This run uses the ASAP7 PDK with modified .lib files. The gates' delay, capacitance and power values were changed, so the results differ from those of the original ASAP7. The other PDK files (.lef, .gds, wire RC) are unchanged.

[config.mk]
export PLATFORM = asap7
export DESIGN_NAME = lfsr_stats_flat
export DESIGN_NICKNAME = d
export VERILOG_FILES = /design/src/rtl/lfsr_pkg.sv /design/src/rtl/lfsr_stats_if.sv /design/src/rtl/lfsr_core.sv /design/src/rtl/lfsr_stats.sv /design/src/flat_wrapper.sv
export SDC_FILE = /design/constraint.sdc
export NUM_CORES = 1
export LEC_CHECK = 0
export ABC_AREA = 1
export BC_NLDM_LIB_FILES = /design/modified/asap7sc7p5t_AO_RVT_FF_nldm_211120.lib /design/modified/asap7sc7p5t_INVBUF_RVT_FF_nldm_220122.lib /design/modified/asap7sc7p5t_OA_RVT_FF_nldm_211120.lib /design/modified/asap7sc7p5t_SIMPLE_RVT_FF_nldm_211120.lib /design/modified/asap7sc7p5t_SEQ_RVT_FF_nldm_220123.lib
export BUFFER_PORTS_ARGS = -buffer_cell BUFx2_ASAP7_75t_R
export CAP_MARGIN = 10
export CORE_MARGIN = 1
export CORE_UTILIZATION = 62
export CORNER = BC
export DETAILED_ROUTE_END_ITERATION = 8
export PLACE_DENSITY = 0.82
export SLEW_MARGIN = 20
export SYNTH_ARGS = -nofsm -noshare
export SYNTH_HDL_FRONTEND = slang
export SYNTH_SLANG_ARGS = --single-unit
[constraint.sdc]
# times in ps, capacitances in fF
create_clock -name clk -period 460 [get_ports clk]
set_clock_uncertainty 5 [all_clocks]
set_input_delay 46 -clock clk [delete_from_list [all_inputs] [get_ports clk]]
set_output_delay 46 -clock clk [all_outputs]
set_load 1 [all_outputs]
[src/rtl/lfsr_pkg.sv]
// lfsr_pkg: maximal-length tap masks and the lockup-value helper shared by
// lfsr_core and lfsr_stats.
package lfsr_pkg;

   localparam int MIN_W = 3;
   localparam int MAX_W = 32;

   // Bit n-1 set for tap n; these sequences are maximal length for XNOR feedback.
   localparam logic [31:0] MAXLEN_TAPS [MIN_W:MAX_W] = '{
      32'h0000_0006, 32'h0000_000C, 32'h0000_0014, 32'h0000_0030, // 3..6
      32'h0000_0060, 32'h0000_00B8, 32'h0000_0110, 32'h0000_0240, // 7..10
      32'h0000_0500, 32'h0000_0829, 32'h0000_100D, 32'h0000_2015, // 11..14
      32'h0000_6000, 32'h0000_D008, 32'h0001_2000, 32'h0002_0400, // 15..18
      32'h0004_0023, 32'h0009_0000, 32'h0014_0000, 32'h0030_0000, // 19..22
      32'h0042_0000, 32'h00E1_0000, 32'h0120_0000, 32'h0200_0023, // 23..26
      32'h0400_0013, 32'h0900_0000, 32'h1400_0000, 32'h2000_0029, // 27..30
      32'h4800_0000, 32'h8020_0003                                // 31..32
   };

   // All-ones of width w: the state an XNOR LFSR can never leave.
   function automatic logic [31:0] lockup_val(input int w);
      return 32'hFFFF_FFFF >> (MAX_W - w);
   endfunction

endpackage

[src/rtl/lfsr_stats_if.sv]
// lfsr_stats_if: control and statistics bus of lfsr_stats.
interface lfsr_stats_if #(
   parameter int WIDTH = 16,
   parameter int CNT_W = 16
);
   logic             en;
   logic             load;
   logic [WIDTH-1:0] load_value;
   logic             clear_stats;
   logic             lfsr_out;
   logic [WIDTH-1:0] lfsr_state;
   logic             max_tick;
   logic [CNT_W-1:0] num_ones;
   logic [CNT_W-1:0] num_zeroes;
   logic [CNT_W-1:0] period_len;
   logic             load_err;

   modport master (
      output en, load, load_value, clear_stats,
      input  lfsr_out, lfsr_state, max_tick, num_ones, num_zeroes, period_len, load_err
   );

   modport slave (
      input  en, load, load_value, clear_stats,
      output lfsr_out, lfsr_state, max_tick, num_ones, num_zeroes, period_len, load_err
   );
endinterface

[src/rtl/lfsr_core.sv]
// lfsr_core: XNOR Fibonacci LFSR state register with load, active seed and
// lockup guard. Load has priority over stepping.
module lfsr_core
   import lfsr_pkg::*;
#(
   parameter int               WIDTH = 16,
   parameter logic [WIDTH-1:0] TAPS  = 16'hD008,
   parameter logic [WIDTH-1:0] SEED  = 16'hB4F3
) (
   input  logic             i_clk,
   input  logic             i_rst_n,
   input  logic             i_en,
   input  logic             i_load,
   input  logic [WIDTH-1:0] i_load_value,
   output logic [WIDTH-1:0] o_state,
   output logic [WIDTH-1:0] o_next,
   output logic [WIDTH-1:0] o_seed,
   output logic             o_load_acc,
   output logic             o_load_rej
);
   localparam logic [31:0]      LOCKUP32 = lockup_val(WIDTH);
   localparam logic [WIDTH-1:0] LOCKUP   = LOCKUP32[WIDTH-1:0];

   logic [WIDTH-1:0] r_state;
   logic [WIDTH-1:0] r_seed;
   logic             w_fb;
   logic [WIDTH-1:0] w_next;

   assign w_fb       = ~^(r_state & TAPS);
   assign w_next     = {r_state[WIDTH-2:0], w_fb};
   assign o_load_acc = i_load & (i_load_value != LOCKUP);
   assign o_load_rej = i_load & (i_load_value == LOCKUP);

   // State/seed update: accepted load, else step (never into lockup); a rejected load just holds.
   always_ff @(posedge i_clk or negedge i_rst_n) begin
      if (!i_rst_n) begin
         r_state <= SEED;
         r_seed  <= SEED;
      end else if (o_load_acc) begin
         r_state <= i_load_value;
         r_seed  <= i_load_value;
      end else if (i_en && !i_load && (w_next != LOCKUP)) begin
         r_state <= w_next;
      end
   end

   assign o_state = r_state;
   assign o_next  = w_next;
   assign o_seed  = r_seed;
endmodule

[src/rtl/lfsr_stats.sv]
// lfsr_stats: LFSR plus per-period statistics (ones, zeroes, length) that are
// snapshotted and flagged with max_tick whenever the sequence returns to its seed.
module lfsr_stats
   import lfsr_pkg::*;
#(
   parameter int               WIDTH = 16,
   parameter logic [WIDTH-1:0] TAPS  = 16'hD008,
   parameter logic [WIDTH-1:0] SEED  = 16'hB4F3,
   parameter int               CNT_W = 16
) (
   input logic         clk,
   input logic         reset_n,
   lfsr_stats_if.slave bus
);
   localparam logic [CNT_W-1:0] CNT_MAX = '1;
   localparam logic [CNT_W-1:0] CNT_ONE = {{(CNT_W-1){1'b0}}, 1'b1};

   logic [WIDTH-1:0] w_state, w_next, w_seed;
   logic             w_load_acc, w_load_rej, w_step, w_wrap, w_msb;
   logic [CNT_W-1:0] r_ones, r_zeroes, r_steps;
   logic [CNT_W-1:0] w_ones_n, w_zeroes_n, w_steps_n;
   logic [CNT_W-1:0] r_num_ones, r_num_zeroes, r_period_len;
   logic             r_max_tick, r_load_err;

   function automatic logic [CNT_W-1:0] sat_inc(input logic [CNT_W-1:0] v);
      return (v == CNT_MAX) ? v : v + CNT_ONE;
   endfunction

   lfsr_core #(.WIDTH(WIDTH), .TAPS(TAPS), .SEED(SEED)) u_core (
      .i_clk        (clk),
      .i_rst_n      (reset_n),
      .i_en         (bus.en),
      .i_load       (bus.load),
      .i_load_value (bus.load_value),
      .o_state      (w_state),
      .o_next       (w_next),
      .o_seed       (w_seed),
      .o_load_acc   (w_load_acc),
      .o_load_rej   (w_load_rej)
   );

   // A load cycle (accepted or not) never steps or counts.
   assign w_step     = bus.en & ~bus.load;
   assign w_msb      = w_state[WIDTH-1];
   assign w_wrap     = w_step & (w_next == w_seed);
   assign w_ones_n   = w_msb ? sat_inc(r_ones) : r_ones;
   assign w_zeroes_n = w_msb ? r_zeroes : sat_inc(r_zeroes);
   assign w_steps_n  = sat_inc(r_steps);

   // Running counters, period snapshot on wrap, max_tick pulse and sticky load error.
   always_ff @(posedge clk or negedge reset_n) begin
      if (!reset_n) begin
         r_ones       <= '0;
         r_zeroes     <= '0;
         r_steps      <= '0;
         r_num_ones   <= '0;
         r_num_zeroes <= '0;
         r_period_len <= '0;
         r_max_tick   <= 1'b0;
         r_load_err   <= 1'b0;
      end else begin
         r_max_tick <= w_wrap;
         r_load_err <= r_load_err | w_load_rej;
         if (w_load_acc) begin
            r_ones   <= '0;
            r_zeroes <= '0;
            r_steps  <= '0;
         end else if (w_step) begin
            if (w_wrap) begin
               r_num_ones   <= w_ones_n;
               r_num_zeroes <= w_zeroes_n;
               r_period_len <= w_steps_n;
            end
            if (w_wrap || bus.clear_stats) begin
               r_ones   <= '0;
               r_zeroes <= '0;
               r_steps  <= '0;
            end else begin
               r_ones   <= w_ones_n;
               r_zeroes <= w_zeroes_n;
               r_steps  <= w_steps_n;
            end
         end else if (bus.clear_stats) begin
            r_ones   <= '0;
            r_zeroes <= '0;
            r_steps  <= '0;
         end
      end
   end

   assign bus.lfsr_out   = w_msb;
   assign bus.lfsr_state = w_state;
   assign bus.max_tick   = r_max_tick;
   assign bus.num_ones   = r_num_ones;
   assign bus.num_zeroes = r_num_zeroes;
   assign bus.period_len = r_period_len;
   assign bus.load_err   = r_load_err;
endmodule

[src/flat_wrapper.sv]
// flat-port wrapper written by rule: the top's interface ports become plain ports
module lfsr_stats_flat import lfsr_pkg::*;
#(
   parameter int               WIDTH = 16,
   parameter logic [WIDTH-1:0] TAPS  = 16'hD008,
   parameter logic [WIDTH-1:0] SEED  = 16'hB4F3,
   parameter int               CNT_W = 16
)
  (clk, reset_n, bus_en, bus_load, bus_load_value, bus_clear_stats, bus_lfsr_out, bus_lfsr_state, bus_max_tick, bus_num_ones, bus_num_zeroes, bus_period_len, bus_load_err);
  lfsr_stats_if #(.WIDTH(WIDTH), .CNT_W(CNT_W)) bus_i ();
  input logic clk;
  input logic reset_n;
  input wire logic [$bits(bus_i.en)-1:0] bus_en;
  input wire logic [$bits(bus_i.load)-1:0] bus_load;
  input wire logic [$bits(bus_i.load_value)-1:0] bus_load_value;
  input wire logic [$bits(bus_i.clear_stats)-1:0] bus_clear_stats;
  output wire logic [$bits(bus_i.lfsr_out)-1:0] bus_lfsr_out;
  output wire logic [$bits(bus_i.lfsr_state)-1:0] bus_lfsr_state;
  output wire logic [$bits(bus_i.max_tick)-1:0] bus_max_tick;
  output wire logic [$bits(bus_i.num_ones)-1:0] bus_num_ones;
  output wire logic [$bits(bus_i.num_zeroes)-1:0] bus_num_zeroes;
  output wire logic [$bits(bus_i.period_len)-1:0] bus_period_len;
  output wire logic [$bits(bus_i.load_err)-1:0] bus_load_err;
  assign bus_i.en = bus_en;
  assign bus_i.load = bus_load;
  assign bus_i.load_value = bus_load_value;
  assign bus_i.clear_stats = bus_clear_stats;
  assign bus_lfsr_out = bus_i.lfsr_out;
  assign bus_lfsr_state = bus_i.lfsr_state;
  assign bus_max_tick = bus_i.max_tick;
  assign bus_num_ones = bus_i.num_ones;
  assign bus_num_zeroes = bus_i.num_zeroes;
  assign bus_period_len = bus_i.period_len;
  assign bus_load_err = bus_i.load_err;
  lfsr_stats #(.WIDTH(WIDTH), .TAPS(TAPS), .SEED(SEED), .CNT_W(CNT_W)) u_core (.clk(clk), .reset_n(reset_n), .bus(bus_i));
endmodule
[asap7_excerpts/config.mk]
# Excerpt of asap7/config.mk
# The design's config.mk overrides what is set with ?=.
export DONT_USE_CELLS          = *x1p*_ASAP7* *xp*_ASAP7*
export DONT_USE_CELLS          += SDF* ICG*
export IO_PLACER_H             ?= M4
export IO_PLACER_V             ?= M5
export PLACE_DENSITY ?= 0.60
export MIN_ROUTING_LAYER       ?= M2
export MIN_CLK_ROUTING_LAYER   ?= M4
export MAX_ROUTING_LAYER       ?= M7
[asap7_excerpts/tech.lef]
# Excerpt of asap7/lef/asap7_tech_1x_201209.lef
LAYER M1
  TYPE ROUTING ;
  DIRECTION VERTICAL ;
  PITCH 0.036 ;
  WIDTH 0.018 ;
END M1
LAYER M2
  TYPE ROUTING ;
  DIRECTION HORIZONTAL ;
  WIDTH 0.018 ;
  PITCH 0.045 0.036 ;
END M2
LAYER M3
  TYPE ROUTING ;
  DIRECTION VERTICAL ;
  PITCH 0.036 ;
  WIDTH 0.018 ;
END M3
LAYER M4
  TYPE ROUTING ;
  DIRECTION HORIZONTAL ;
  PITCH 0.048 ;
  WIDTH 0.024 ;
END M4
LAYER M5
  TYPE ROUTING ;
  DIRECTION VERTICAL ;
  PITCH 0.048 ;
  WIDTH 0.024 ;
END M5
LAYER M6
  TYPE ROUTING ;
  DIRECTION HORIZONTAL ;
  PITCH 0.064 ;
  WIDTH 0.032 ;
END M6
LAYER M7
  TYPE ROUTING ;
  DIRECTION VERTICAL ;
  PITCH 0.064 ;
  WIDTH 0.032 ;
  TYPE ROUTING ;
  DIRECTION VERTICAL ;
END M7
# Excerpt of asap7/lef/asap7sc7p5t_28_R_1x_220121a.lef
SITE asap7sc7p5t
  CLASS CORE ;
  SIZE 0.054 BY 0.270 ;
END asap7sc7p5t
[asap7_excerpts/setRC.tcl]
# Excerpt of asap7/setRC.tcl
# Resistance in kohm and capacitance in fF, per um of wire. Final timing uses extracted values instead.
set_layer_rc -layer M2 -resistance 4.62311E-02 -capacitance 1.84542E-01
set_layer_rc -layer M3 -resistance 3.63251E-02 -capacitance 1.53955E-01
set_layer_rc -layer M4 -resistance 2.03083E-02 -capacitance 1.89434E-01
set_layer_rc -layer M5 -resistance 1.93005E-02 -capacitance 1.71593E-01
set_layer_rc -layer M6 -resistance 1.18619E-02 -capacitance 1.76146E-01
set_layer_rc -layer M7 -resistance 1.25311E-02 -capacitance 1.47030E-01
set_wire_rc -signal -resistance 3.23151E-02 -capacitance 1.73323E-01
set_wire_rc -clock -resistance 5.13971E-02 -capacitance 1.44549E-01
[asap7_excerpts/modified/cells.lib]
/* modified .lib (not the original values) */
/* Excerpt of the modified library that the flow read. Cells: for some kinds of gate, the type with
   the most instances after synthesis. It also covers part of the worst setup path after layout.
   Delay tables are given for some arcs of that path, cut to the rows and columns near its slews and
   loads. Further tables are examples, with their first few index points only. Units and nominal
   conditions, the same in each file, are given once. Other cells, attributes and tables are
   omitted. */
/* /design/modified/asap7sc7p5t_AO_RVT_FF_nldm_211120.lib (modified) */
library (asap7sc7p5t_AO_RVT_FF_nldm_211120) {
  delay_model : table_lookup;
  capacitive_load_unit (1,ff);
  leakage_power_unit : "1pW";
  time_unit : "1ps";
  voltage_unit : "1V";
  nom_voltage : 0.77;
  lu_table_template (delay_template_7x7_x1) {
    variable_1 : input_net_transition;
    variable_2 : total_output_net_capacitance;
  }
  cell (AOI21x1_ASAP7_75t_R) {
    area : 0.11664;
    leakage_power () {
      value : 42.0122;
    }
    pin (Y) {
      direction : output;
      function : "(!A1 * !B) + (!A2 * !B)";
      timing () {
        related_pin : "A1";
        timing_sense : negative_unate;
        timing_type : combinational;
        cell_rise (delay_template_7x7_x1) {
          index_1 ("5, 10");
          index_2 ("0.36, 0.72, 1.44");
          values ( \
            "3.75993, 4.41275, 5.65661", \
            "4.35226, 5.078, 6.34341" \
          );
        }
      }
    }
    pin (A1) {
      direction : input;
      capacitance : 1.40096;
    }
    pin (A2) {
      direction : input;
      capacitance : 1.23144;
    }
    pin (B) {
      direction : input;
      capacitance : 1.40303;
    }
  }
}
/* /design/modified/asap7sc7p5t_INVBUF_RVT_FF_nldm_220122.lib (modified) */
library (asap7sc7p5t_INVBUF_RVT_FF_nldm_211120) {
  lu_table_template (delay_template_7x7_x1) {
    variable_1 : input_net_transition;
    variable_2 : total_output_net_capacitance;
  }
  cell (BUFx2_ASAP7_75t_R) {
    area : 0.0729;
    leakage_power () {
      value : 71.3225;
    }
    pin (Y) {
      direction : output;
      function : "A";
      timing () {
        related_pin : "A";
        timing_sense : positive_unate;
        timing_type : combinational;
        cell_rise (delay_template_7x7_x1) {
          index_1 ("5, 10, 20");
          index_2 ("1.44, 2.88, 5.76");
          values ( \
            "8.34145, 9.84477, 12.5105", \
            "9.34375, 10.8432, 13.5106", \
            "11.12, 12.6101, 15.2707" \
          );
        }
      }
    }
    pin (A) {
      direction : input;
      capacitance : 0.571272;
    }
  }
  cell (INVx1_ASAP7_75t_R) {
    area : 0.04374;
    leakage_power () {
      value : 35.2255;
    }
    pin (Y) {
      direction : output;
      function : "!A";
      timing () {
        related_pin : "A";
        timing_sense : negative_unate;
        timing_type : combinational;
        cell_rise (delay_template_7x7_x1) {
          index_1 ("5, 10, 20, 40, 80, 160");
          index_2 ("0.72, 1.44, 2.88, 5.76, 11.52, 23.04, 46.08");
          values ( \
            "4.89066, 6.75026, 10.3917, 17.5739, 31.9304, 60.6193, 117.854", \
            "6.28242, 8.33379, 11.9588, 19.1784, 33.506, 62.1121, 119.431", \
            "8.25202, 10.9769, 15.2706, 22.494, 36.7761, 65.3155, 122.604", \
            "11.0035, 14.6169, 20.3687, 29.0782, 43.5867, 72.2402, 129.209", \
            "14.7895, 19.7507, 27.4179, 39.1431, 56.7088, 85.4634, 142.392", \
            "20.3043, 26.89, 37.1058, 53.1046, 76.567, 111.735, 169.954" \
          );
        }
      }
    }
    pin (A) {
      direction : input;
      capacitance : 0.731576;
    }
  }
}
/* /design/modified/asap7sc7p5t_OA_RVT_FF_nldm_211120.lib (modified) */
library (asap7sc7p5t_OA_RVT_FF_nldm_211120) {
  lu_table_template (delay_template_7x7_x1) {
    variable_1 : input_net_transition;
    variable_2 : total_output_net_capacitance;
  }
  power_lut_template (power_template_7x7_x1) {
    variable_1 : input_transition_time;
    variable_2 : total_output_net_capacitance;
  }
  cell (OAI21x1_ASAP7_75t_R) {
    area : 0.11664;
    leakage_power () {
      value : 64.1022;
    }
    pin (Y) {
      direction : output;
      function : "(!A1 * !A2) + (!B)";
      timing () {
        related_pin : "A1";
        timing_sense : negative_unate;
        timing_type : combinational;
        cell_rise (delay_template_7x7_x1) {
          index_1 ("10, 20");
          index_2 ("0.72, 1.44");
          values ( \
            "5.29512, 6.38893", \
            "6.7523, 8.10521" \
          );
        }
      }
      internal_power () {
        related_pin : "B";
        when : "(!A1 * A2)";
        rise_power (power_template_7x7_x1) {
          index_1 ("5, 10, 20");
          index_2 ("0.72, 1.44, 2.88");
          values ( \
            "0.753196, 0.76776, 0.788016", \
            "0.735748, 0.744536, 0.763105", \
            "0.735956, 0.742626, 0.749574" \
          );
        }
      }
    }
    pin (A1) {
      direction : input;
      capacitance : 1.68533;
    }
    pin (A2) {
      direction : input;
      capacitance : 1.46733;
    }
    pin (B) {
      direction : input;
      capacitance : 1.87529;
    }
  }
}
/* /design/modified/asap7sc7p5t_SIMPLE_RVT_FF_nldm_211120.lib (modified) */
library (asap7sc7p5t_SIMPLE_RVT_FF_nldm_250407) {
  lu_table_template (delay_template_7x7) {
    variable_1 : input_net_transition;
    variable_2 : total_output_net_capacitance;
  }
  power_lut_template (power_template_7x7) {
    variable_1 : input_transition_time;
    variable_2 : total_output_net_capacitance;
  }
  cell (AND2x2_ASAP7_75t_R) {
    area : 0.08748;
    cell_leakage_power : 58.4893;
    leakage_power () {
      value : 58.4893;
    }
    pin (Y) {
      direction : output;
      function : "(A * B)";
      timing () {
        related_pin : "A";
        timing_sense : positive_unate;
        timing_type : combinational;
        cell_rise (delay_template_7x7) {
          index_1 ("5, 10");
          index_2 ("1.44, 2.88");
          values ( \
            "14.22, 16.6549", \
            "15.1692, 17.6017" \
          );
        }
      }
    }
    pin (A) {
      direction : input;
      capacitance : 0.684288;
    }
    pin (B) {
      direction : input;
      capacitance : 0.698183;
    }
  }
  cell (NAND2x1_ASAP7_75t_R) {
    area : 0.08748;
    cell_leakage_power : 73.753;
    leakage_power () {
      value : 73.753;
    }
    pin (Y) {
      direction : output;
      function : "(!A) + (!B)";
      timing () {
        related_pin : "B";
        timing_sense : negative_unate;
        timing_type : combinational;
        cell_rise (delay_template_7x7) {
          index_1 ("20, 40");
          index_2 ("1.44, 2.88, 5.76, 11.52");
          values ( \
            "12.4548, 16.7469, 24.2678, 39.0905", \
            "16.4803, 22.1149, 30.9299, 45.8353" \
          );
        }
      }
    }
    pin (A) {
      direction : input;
      capacitance : 1.29478;
    }
    pin (B) {
      direction : input;
      capacitance : 1.29666;
    }
  }
  cell (NOR2x1_ASAP7_75t_R) {
    area : 0.08748;
    cell_leakage_power : 26.6063;
    leakage_power () {
      value : 26.6063;
    }
    pin (Y) {
      direction : output;
      function : "(!A * !B)";
      timing () {
        related_pin : "B";
        timing_sense : negative_unate;
        timing_type : combinational;
        cell_fall (delay_template_7x7) {
          index_1 ("5, 10, 20, 40, 80, 160");
          index_2 ("0.72, 1.44, 2.88, 5.76");
          values ( \
            "3.34346, 4.40103, 6.41538, 10.3349", \
            "4.11437, 5.26195, 7.29594, 11.2403", \
            "5.10997, 6.62737, 9.05397, 13.0566", \
            "6.4474, 8.4198, 11.6043, 16.5614", \
            "8.21669, 10.8117, 14.998, 21.5653", \
            "10.5852, 14.0064, 19.4759, 28.0893" \
          );
        }
      }
      internal_power () {
        related_pin : "B";
        rise_power (power_template_7x7) {
          index_1 ("5, 10");
          index_2 ("0.72, 1.44, 2.88");
          values ( \
            "0.606088, 0.620095, 0.63136", \
            "0.590515, 0.602131, 0.617439" \
          );
        }
      }
    }
    pin (A) {
      direction : input;
      capacitance : 1.02407;
    }
    pin (B) {
      direction : input;
      capacitance : 1.03794;
    }
  }
  cell (TIEHIx1_ASAP7_75t_R) {
    area : 0.04374;
    cell_leakage_power : 0.441071;
    leakage_power () {
      value : 0.441071;
    }
    pin (H) {
      direction : output;
      function : "1";
    }
  }
  cell (XNOR2x2_ASAP7_75t_R) {
    area : 0.16038;
    pin (Y) {
      direction : output;
      function : "(A * B) + (!A * !B)";
      timing () {
        related_pin : "B";
        timing_sense : non_unate;
        timing_type : combinational;
        cell_rise (delay_template_7x7) {
          index_1 ("5, 10, 20");
          index_2 ("1.44, 2.88");
          values ( \
            "15.6159, 17.3662", \
            "16.746, 18.4909", \
            "18.7744, 20.5182" \
          );
        }
      }
    }
    pin (A) {
      direction : input;
      capacitance : 1.21211;
    }
    pin (B) {
      direction : input;
      capacitance : 1.13606;
    }
  }
  cell (XOR2x2_ASAP7_75t_R) {
    area : 0.16038;
    cell_leakage_power : 113.558;
    leakage_power () {
      value : 113.558;
    }
    pin (Y) {
      direction : output;
      function : "(A * !B) + (!A * B)";
    }
    pin (A) {
      direction : input;
      capacitance : 1.11533;
    }
    pin (B) {
      direction : input;
      capacitance : 1.21155;
    }
  }
}
/* /design/modified/asap7sc7p5t_SEQ_RVT_FF_nldm_220123.lib (modified) */
library (asap7sc7p5t_SEQ_RVT_FF_nldm_220123) {
  lu_table_template (delay_template_7x7) {
    variable_1 : input_net_transition;
    variable_2 : total_output_net_capacitance;
  }
  power_lut_template (passive_power_template_7x1) {
    variable_1 : input_transition_time;
  }
  cell (DFFASRHQNx1_ASAP7_75t_R) {
    area : 0.37908;
    leakage_power () {
      value : 104.869;
    }
    pin (QN) {
      direction : output;
      function : "IQN";
      timing () {
        related_pin : "CLK";
        timing_sense : non_unate;
        timing_type : rising_edge;
        cell_fall (delay_template_7x7) {
          index_1 ("5, 10, 20");
          index_2 ("11.52, 23.04");
          values ( \
            "57.5406, 79.7267", \
            "58.7681, 80.9352", \
            "61.01, 83.1728" \
          );
        }
      }
    }
    pin (CLK) {
      direction : input;
      capacitance : 0.613845;
      internal_power () {
        when : "(!D * !RESETN * !SETN * !QN)";
        rise_power (passive_power_template_7x1) {
          index_1 ("5, 10");
          values ( \
            "0.45492, 0.448338" \
          );
        }
      }
    }
    pin (D) {
      direction : input;
      capacitance : 0.760583;
    }
    pin (RESETN) {
      direction : input;
      capacitance : 0.979549;
    }
    pin (SETN) {
      direction : input;
      capacitance : 1.42064;
    }
    ff (IQN,IQNN) {
      clear : "!SETN";
      clocked_on : "CLK";
      next_state : "!D";
      preset : "!RESETN";
    }
  }
}
(results with the modified .lib)
== Yosys cells after proc, flatten, opt, wreduce, memory -nomap -nowiden ==
Cells that the tools add are included.

* Flip-flop bits (word level): 130
* Latch bits: 0
* Memory bits (writable): 0
* Memory bits (read-only): 0
* Logic and storage cells: 52
* Memories kept: 0

* Add/subtract/negate cells: 3
* Multiply operators: 0
* Divide/modulo/power cells: 0
* $lt $le $gt $ge: 0
* Equality and inequality tests: 7
* Shifts and indexed selects: 0
* Mux-type cells: 17
* Bitwise gates (word level): 7
* Reduce and logical (&&, ||, !) cells: 8

{| class="wikitable"
|+ Operators with widths
! cell !! count
|-
| two-way mux 16 bit || 17
|-
| == test 16 bit (second input constant) || 4
|-
| adder 16 x 1 -> 16 bit (second input constant) || 3
|-
| != test 16 bit (second input constant) || 2
|-
| == test 16 bit || 1
|-
| XNOR reduction 16 bit || 1
|-
| bitwise AND 1 bit || 4
|-
| AND reduction 3 bit || 1
|-
| nonzero test 3 bit || 1
|-
| logical AND 1 bit || 2
|-
| inverter 1 bit || 2
|-
| nonzero test 2 bit || 1
|-
| logical NOT 1 bit || 1
|-
| logical OR 1 bit || 1
|-
| bitwise OR 1 bit || 1
|}

== Logic depth before layout (Yosys ltp) ==
* Depth after elaboration: 7
* Mapped depth: 13
* Depth with buffers taken out: 11

== By module ==
From an unflattened synthesis, not the netlist that was laid out.

* Cell total of the unflattened synthesis: 1,075
* Area, all modules: 136.731 um^2

{| class="wikitable"
|+ Modules (own cells, without submodules)
! module !! instances !! cells an instance !! area an instance (um^2) !! sequential area each (um^2)
|-
| lfsr_stats || 1 || 789 || 101.973 || 37.150
|-
| lfsr_core || 1 || 286 || 34.759 || 12.131
|}

== Worst setup path before layout ==
Ideal clock, no wire load.

* Kind: reg-to-reg
* Start point: register u_core.u_core.r_seed[9], in the netlist u_core.u_core.o_seed[9]
* End point: register u_core.r_steps[0]
* Library setup time: 11.8 ps
* Data arrival time: 141.8 ps
* Required time: 443.2 ps
* Slack: 301.4 ps
* Cell stages (with the launch flop): 10
* Path buffers: 2
* Clock period less this slack: 158.6 ps
* Cell sequence: DFFASRHQNx1 > INVx1 > OAI21x1 > NOR2x1 > NAND2x1 > NOR2x1 > AO31x2 > BUFx6f > BUFx6f > OAI21x1

* Cells in the longest elaborated chain, start to end: 6

{| class="wikitable"
|+ RTL lines
! element !! RTL line !! RTL
|-
| start, declared || lfsr_core.sv:25 || <nowiki>logic [WIDTH-1:0] r_seed;</nowiki>
|-
| start signal, assigned || lfsr_core.sv:41 || <nowiki>r_seed <= i_load_value;</nowiki>
|-
| == test 16 bit || lfsr_stats.sv:45 || <nowiki>assign w_wrap = w_step & (w_next == w_seed);</nowiki>
|-
| bitwise AND 1 bit || lfsr_stats.sv:45 ||
|-
| logical OR 1 bit || lfsr_stats.sv:74 || <nowiki>if (w_wrap || bus.clear_stats) begin</nowiki>
|-
| two-way mux 16 bit || lfsr_stats.sv:74 ||
|-
| two-way mux 16 bit || lfsr_stats.sv:68 || <nowiki>end else if (w_step) begin</nowiki>
|-
| two-way mux 16 bit || lfsr_stats.sv:64 || <nowiki>if (w_load_acc) begin</nowiki>
|-
| end signal, assigned || lfsr_stats.sv:81 || <nowiki>r_steps <= w_steps_n;</nowiki>
|-
| end, declared || lfsr_stats.sv:20 || <nowiki>logic [CNT_W-1:0] r_ones, r_zeroes, r_steps;</nowiki>
|}

Every way passes these cells.
A chain may end at the register's enable or synchronous reset.

== Worst setup path in the final report ==
* Start point: register u_core.u_core.r_state[15], in the netlist u_core.u_core.o_state[15]
* End point: register u_core.r_num_zeroes[10], in the netlist u_core.bus.num_zeroes[10]

* Cells in the longest elaborated chain, start to end: 4

{| class="wikitable"
|+ RTL lines
! element !! RTL line !! RTL
|-
| start, declared || lfsr_core.sv:24 || <nowiki>logic [WIDTH-1:0] r_state;</nowiki>
|-
| start signal, assigned || lfsr_core.sv:40 || <nowiki>r_state <= i_load_value;</nowiki>
|-
| start signal, assigned || lfsr_core.sv:43 || <nowiki>r_state <= w_next;</nowiki>
|-
| XNOR reduction 16 bit || lfsr_core.sv:29 || <nowiki>assign w_fb = ~^(r_state & TAPS);</nowiki>
|-
| == test 16 bit || lfsr_stats.sv:45 ||
|-
| bitwise AND 1 bit || lfsr_stats.sv:45 ||
|-
| AND reduction 3 bit (no line) || -- ||
|-
| end signal, assigned || lfsr_stats.sv:71 || <nowiki>r_num_zeroes <= w_zeroes_n;</nowiki>
|-
| end, declared || lfsr_stats.sv:22 || <nowiki>logic [CNT_W-1:0] r_num_ones, r_num_zeroes, r_period_len;</nowiki>
|}

Parallel ways exist; a longest one is shown, timed or not.

== Use of the excerpt's cells after synthesis ==
{| class="wikitable"
|+ Cells by type
! library cell !! count !! area of all instances (um^2)
|-
| INVx1 || 266 || 11.635
|-
| NOR2x1 || 232 || 20.295
|-
| DFFASRHQNx1 || 130 || 49.280
|-
| OAI21x1 || 102 || 11.897
|-
| AOI21x1 || 65 || 7.582
|-
| NAND2x1 || 41 || 3.587
|-
| BUFx2 || 29 || 2.114
|-
| XOR2x2 || 12 || 1.925
|-
| XNOR2x2 || 7 || 1.123
|-
| AND2x2 || 3 || 0.262
|-
| TIEHIx1 || 1 || 0.044
|-
| other types (20) || 266 || 37.456
|-
| total || 1,154 || 147.200
|}

== Cell delays on the worst setup path of the routed design ==
With extracted wires. A load is pins plus wire; the timer also models wire resistance, so a delay can differ from the table's value at that load.

* Kind: reg-to-reg
* Clock arrival at the launching flip-flop: 39.8 ps

{| class="wikitable"
|+ Arc by arc
! library cell !! pins !! transitions !! input wire delay (ps) !! input slew (ps) !! load (fF) !! arc delay (ps)
|-
| DFFASRHQNx1 || CLK to QN || rise to fall || 0.0 || 9.2 || 21.89 || 74.4
|-
| INVx1 || A to Y || fall to rise || 7.9 || 104.9 || 16.42 || 74.8
|-
| NOR2x1 || B to Y || rise to fall || 3.2 || 113.2 || 2.02 || 14.0
|-
| INVx1 || A to Y || fall to rise || 0.1 || 18.0 || 2.05 || 12.2
|-
| NOR2x1 || B to Y || rise to fall || 0.1 || 15.9 || 4.81 || 10.5
|-
| NAND2x1 || B to Y || fall to rise || 0.8 || 20.5 || 3.88 || 19.3
|-
| NOR2x1 || B to Y || rise to fall || 0.4 || 28.8 || 1.58 || 7.6
|-
| XNOR2x2 || B to Y || fall to rise || 0.2 || 8.9 || 1.24 || 16.2
|-
| NOR2x1 || B to Y || rise to fall || 0.1 || 6.5 || 3.63 || 7.5
|-
| OAI21x1 || A1 to Y || fall to rise || 0.4 || 13.8 || 0.80 || 6.0
|}

* Data arrival time: 295.6 ps
* Required time: 481.0 ps
* Slack: 185.4 ps

(results with the modified .lib)
==> results.toml <==
[cts]
cts_tree = "built"
cts.sinks = 130
cts_resized = 0
ctsHoldBuffers = 0
clock_path_buffers = 2
root_buffer = "BUFx4"
cts.clk_slew.worst_paths_ps = 10
cts_setup_buffers = 0
htreeDepth = 4
cts_made_buffers = 17
clk_latency_ps = 40

[timing]
final-setup-viol-count = 0
slew_headroom = 0.359
slew_viol_final = 0
tns_ps = 0
hold_viol = 0
worst_slew_pin_slew_ps = 205
min_period_ps = 275
fmaxAchievable_ghz = 3.64
period_share = 0.597
rsz0062_at_grt = "no"

[placed_design]
io_buffers = 87
hpwl_mm = 1.98
gp_congestion = 0.575

[grt]
grt_pass1_vias = 9133
track_usage = 0.109
gr-total-overflow = 0
grt_max_degree = 69
grt_pass1_wl_mm = 4.35

[floorplan]
initial_utilization = 0.635
ioPinCount = 88
die_y_um = 17.4
core-area_um2 = 232
die_area_um2 = 303
row_count = 56
fp.dieW_um = 17.4

[logic_synthesis]
synth_comb_area_leader = "simple AND/OR/NAND/NOR gates"
netlist_top_cells_area = "DFFASRHQNx1 33%, NOR3x1 14%, NOR2x1 14%"
syn_area_per_cell_um2 = 0.128
syn_inst = 1154
yosys_warnings = 1
synthAdderAreaFrac = 0
synth_area_um2 = 147
synth-simple-area-share = 0.315
yosysSeqAreaShare = 0.335
yosys.area.top_type = "DFFASRHQNx1"
ys_ff_latch = 130
synth_cell_types = 31
yosysTopAreaCellShare = 0.335
synth_compound_area_frac = 0.198
synth_xor_area_frac = 0.0255

[drt]
detail_route.iter0.violations = 168
wl_mm = 2.63
drt_pass1_iterations = 4
drcViolationCount = 0
ant_nets = 0
vias_per_cell = 6.58
num_vias = 9606
wl_per_cell_um = 1.80

[power]
netSwitchingFraction = 0.328
p_sw_w = 0.000449
power.share.sequential = 0.313
internal_power_w = 0.000921
peakVddDrop_mv = 4.01
cellLeakagePower_nw = 54.7
power.density_nw_per_um2 = 8350
combinationalPowerShare = 0.223
power_frac_clock = 0.464

[finish]
nets = 1357
mostFrequentLayoutCell = "INVx1"
final_layout_size_suffix_gt1_frac = 0.154
final_cell_mix = "266 x INVx1, 232 x NOR2x1, 130 x DFFASRHQNx1, 130 x TIEHIx1, 128 x NOR3x1"
syn_to_final_growth_pct = 11.4
fin_util = 0.707
fillers = 1210
antennaDiodeCount = 0

[job]
max_cap_violations = 0

[critical_path]
max_stage_delay_ps = 75
cp_cell_sequence = "INVx1 -> NOR2x1 -> INVx1 -> NOR2x1 -> NAND2x1 -> NOR2x1 -> XNOR2x2 -> NOR2x1 -> OAI21x1"
start_kind = "register"
reg2reg_depth = 9
r2r_slack_ps = 185
timing.rr.end = "u_core.bus.num_zeroes[10]"
end_kind = "register"
timing_worst_setup_path_type = "register to register"
cpMostUsedCell = "NOR2x1"
cp.required_ps = 481
cp-endpoint = "u_core.bus.num_zeroes[10]"
crit_arrival_ps = 296
cp-startpoint = "u_core.u_core.o_state[15]"
r2r-start = "u_core.u_core.o_state[15]"
crit_slowest_cell = "INVx1"
worst-path-max-fanout = 16

[min_path]
hold_path.class = "input port to register"

[status]
status = "finished clean"
layer usage:
metal  vias up  global-route usage  wire length [um]  share of wire
M7           -                   0                 0              0
M6           0                   0                 0              0
M5           0              0.0209                43          0.016
M4          55              0.0249               266           0.10
M3         511               0.228              1360           0.52
M2        5295               0.256               957           0.36
M1        3745                   -                 -              -
registers in the layout (all words and copies together) (netlist names):
register,count
u_core.bus.num_zeroes,16
u_core.u_core.o_state,16
u_core.r_zeroes,16
u_core.r_ones,16
u_core.u_core.o_seed,16
u_core.bus.max_tick,1
u_core.bus.num_ones,16
u_core.bus.load_err,1
u_core.r_steps,16
u_core.bus.period_len,16
worst min-delay path by stage:
stage | slack, ps | end | start | depth (start not counted)
final | 9 | u_core.bus.load_err | bus_load | 2
after global routing | 8 | u_core.bus.load_err | bus_load | 2
after CTS | 9 | u_core.bus.load_err | bus_load | 2
after detailed placement | 31 | u_core.bus.period_len[4] | u_core.bus.period_len[4] | 3
after global placement | 31 | u_core.bus.period_len[15] | u_core.bus.period_len[15] | 3
after floorplan | 20 | u_core.u_core.o_seed[0] | reset_n | 0
cell families (layout without fill, tap and decap cells):
group           count (synthesis)  in the layout
compound gates                235            235
xor+xnor                       23             23
buf+inv                       351            416
flops                         130            130
other cells                     1            130
simple gates                  414            414
cells in the mapped netlist (all sizes together):
cell type / number
AND2: 3
AO21: 28
AO31: 20
AOI21: 65
AOI22: 1
BUF: 64
DFFASRHQN: 130
INV: 287
NAND2: 44
NAND3: 4
NOR2: 234
NOR3: 129
OA21: 9
OAI21: 102
OAI22: 10
TIEHI: 1
XNOR2: 9
XOR2: 14
power by group through the flow:
stage	Clock, W	Sequential, W	Combinational, W
2_1_floorplan	0	0.000416	0.000297
3_3_place_gp	0	0.000435	0.000298
3_5_place_dp	0	0.000435	0.000301
4_1_cts	0.000638	0.000429	0.000301
5_1_grt	0.000649	0.000429	0.000318
6_report	0.000636	0.000428	0.000306
final cells by class:
| type | instances | area (um2) | area share |
|---|---|---|---|
| clock buffers | 21 | 4.30 | 0.0262 |
| multi-input cells | 672 | 79.2 | 0.483 |
| inverters | 287 | 13.0 | 0.0795 |
| repair buffers | 98 | 8.35 | 0.0509 |
| flip-flops and latches | 130 | 49.3 | 0.300 |
| tie cells | 130 | 5.69 | 0.0347 |
| clock inverters | 10 | 0.904 | 0.00551 |
| well taps | 112 | 3.27 | 0.0199 |
worst max-delay path: cells and delay by family, from the launching register on:
kind	cells	cell delay, ps
AO/OA/AOI/OAI	1	6
XOR/XNOR	1	16
buffers and inverters	2	87
flip-flops	1	74
AND/OR/NAND/NOR	5	59
metrics by stage:
step | setup WS (ps) | hold WS (ps) | instances | power [W] | cell area, um2
finish | 185 | 8.53 | 1460 | 0.00137 | 164
global route | 176 | 7.59 | 1460 | 0.00140 | 164
CTS | 190 | 8.63 | 1457 | 0.00137 | 163
detailed placement | 195 | 30.8 | 1426 | 0.000736 | 158
global placement | 196 | 30.6 | 1424 | 0.000733 | 157
floorplan | 301 | 20.4 | 1283 | 0.000713 | 153
No activity file was read; power rests on OpenSTA's default activity.
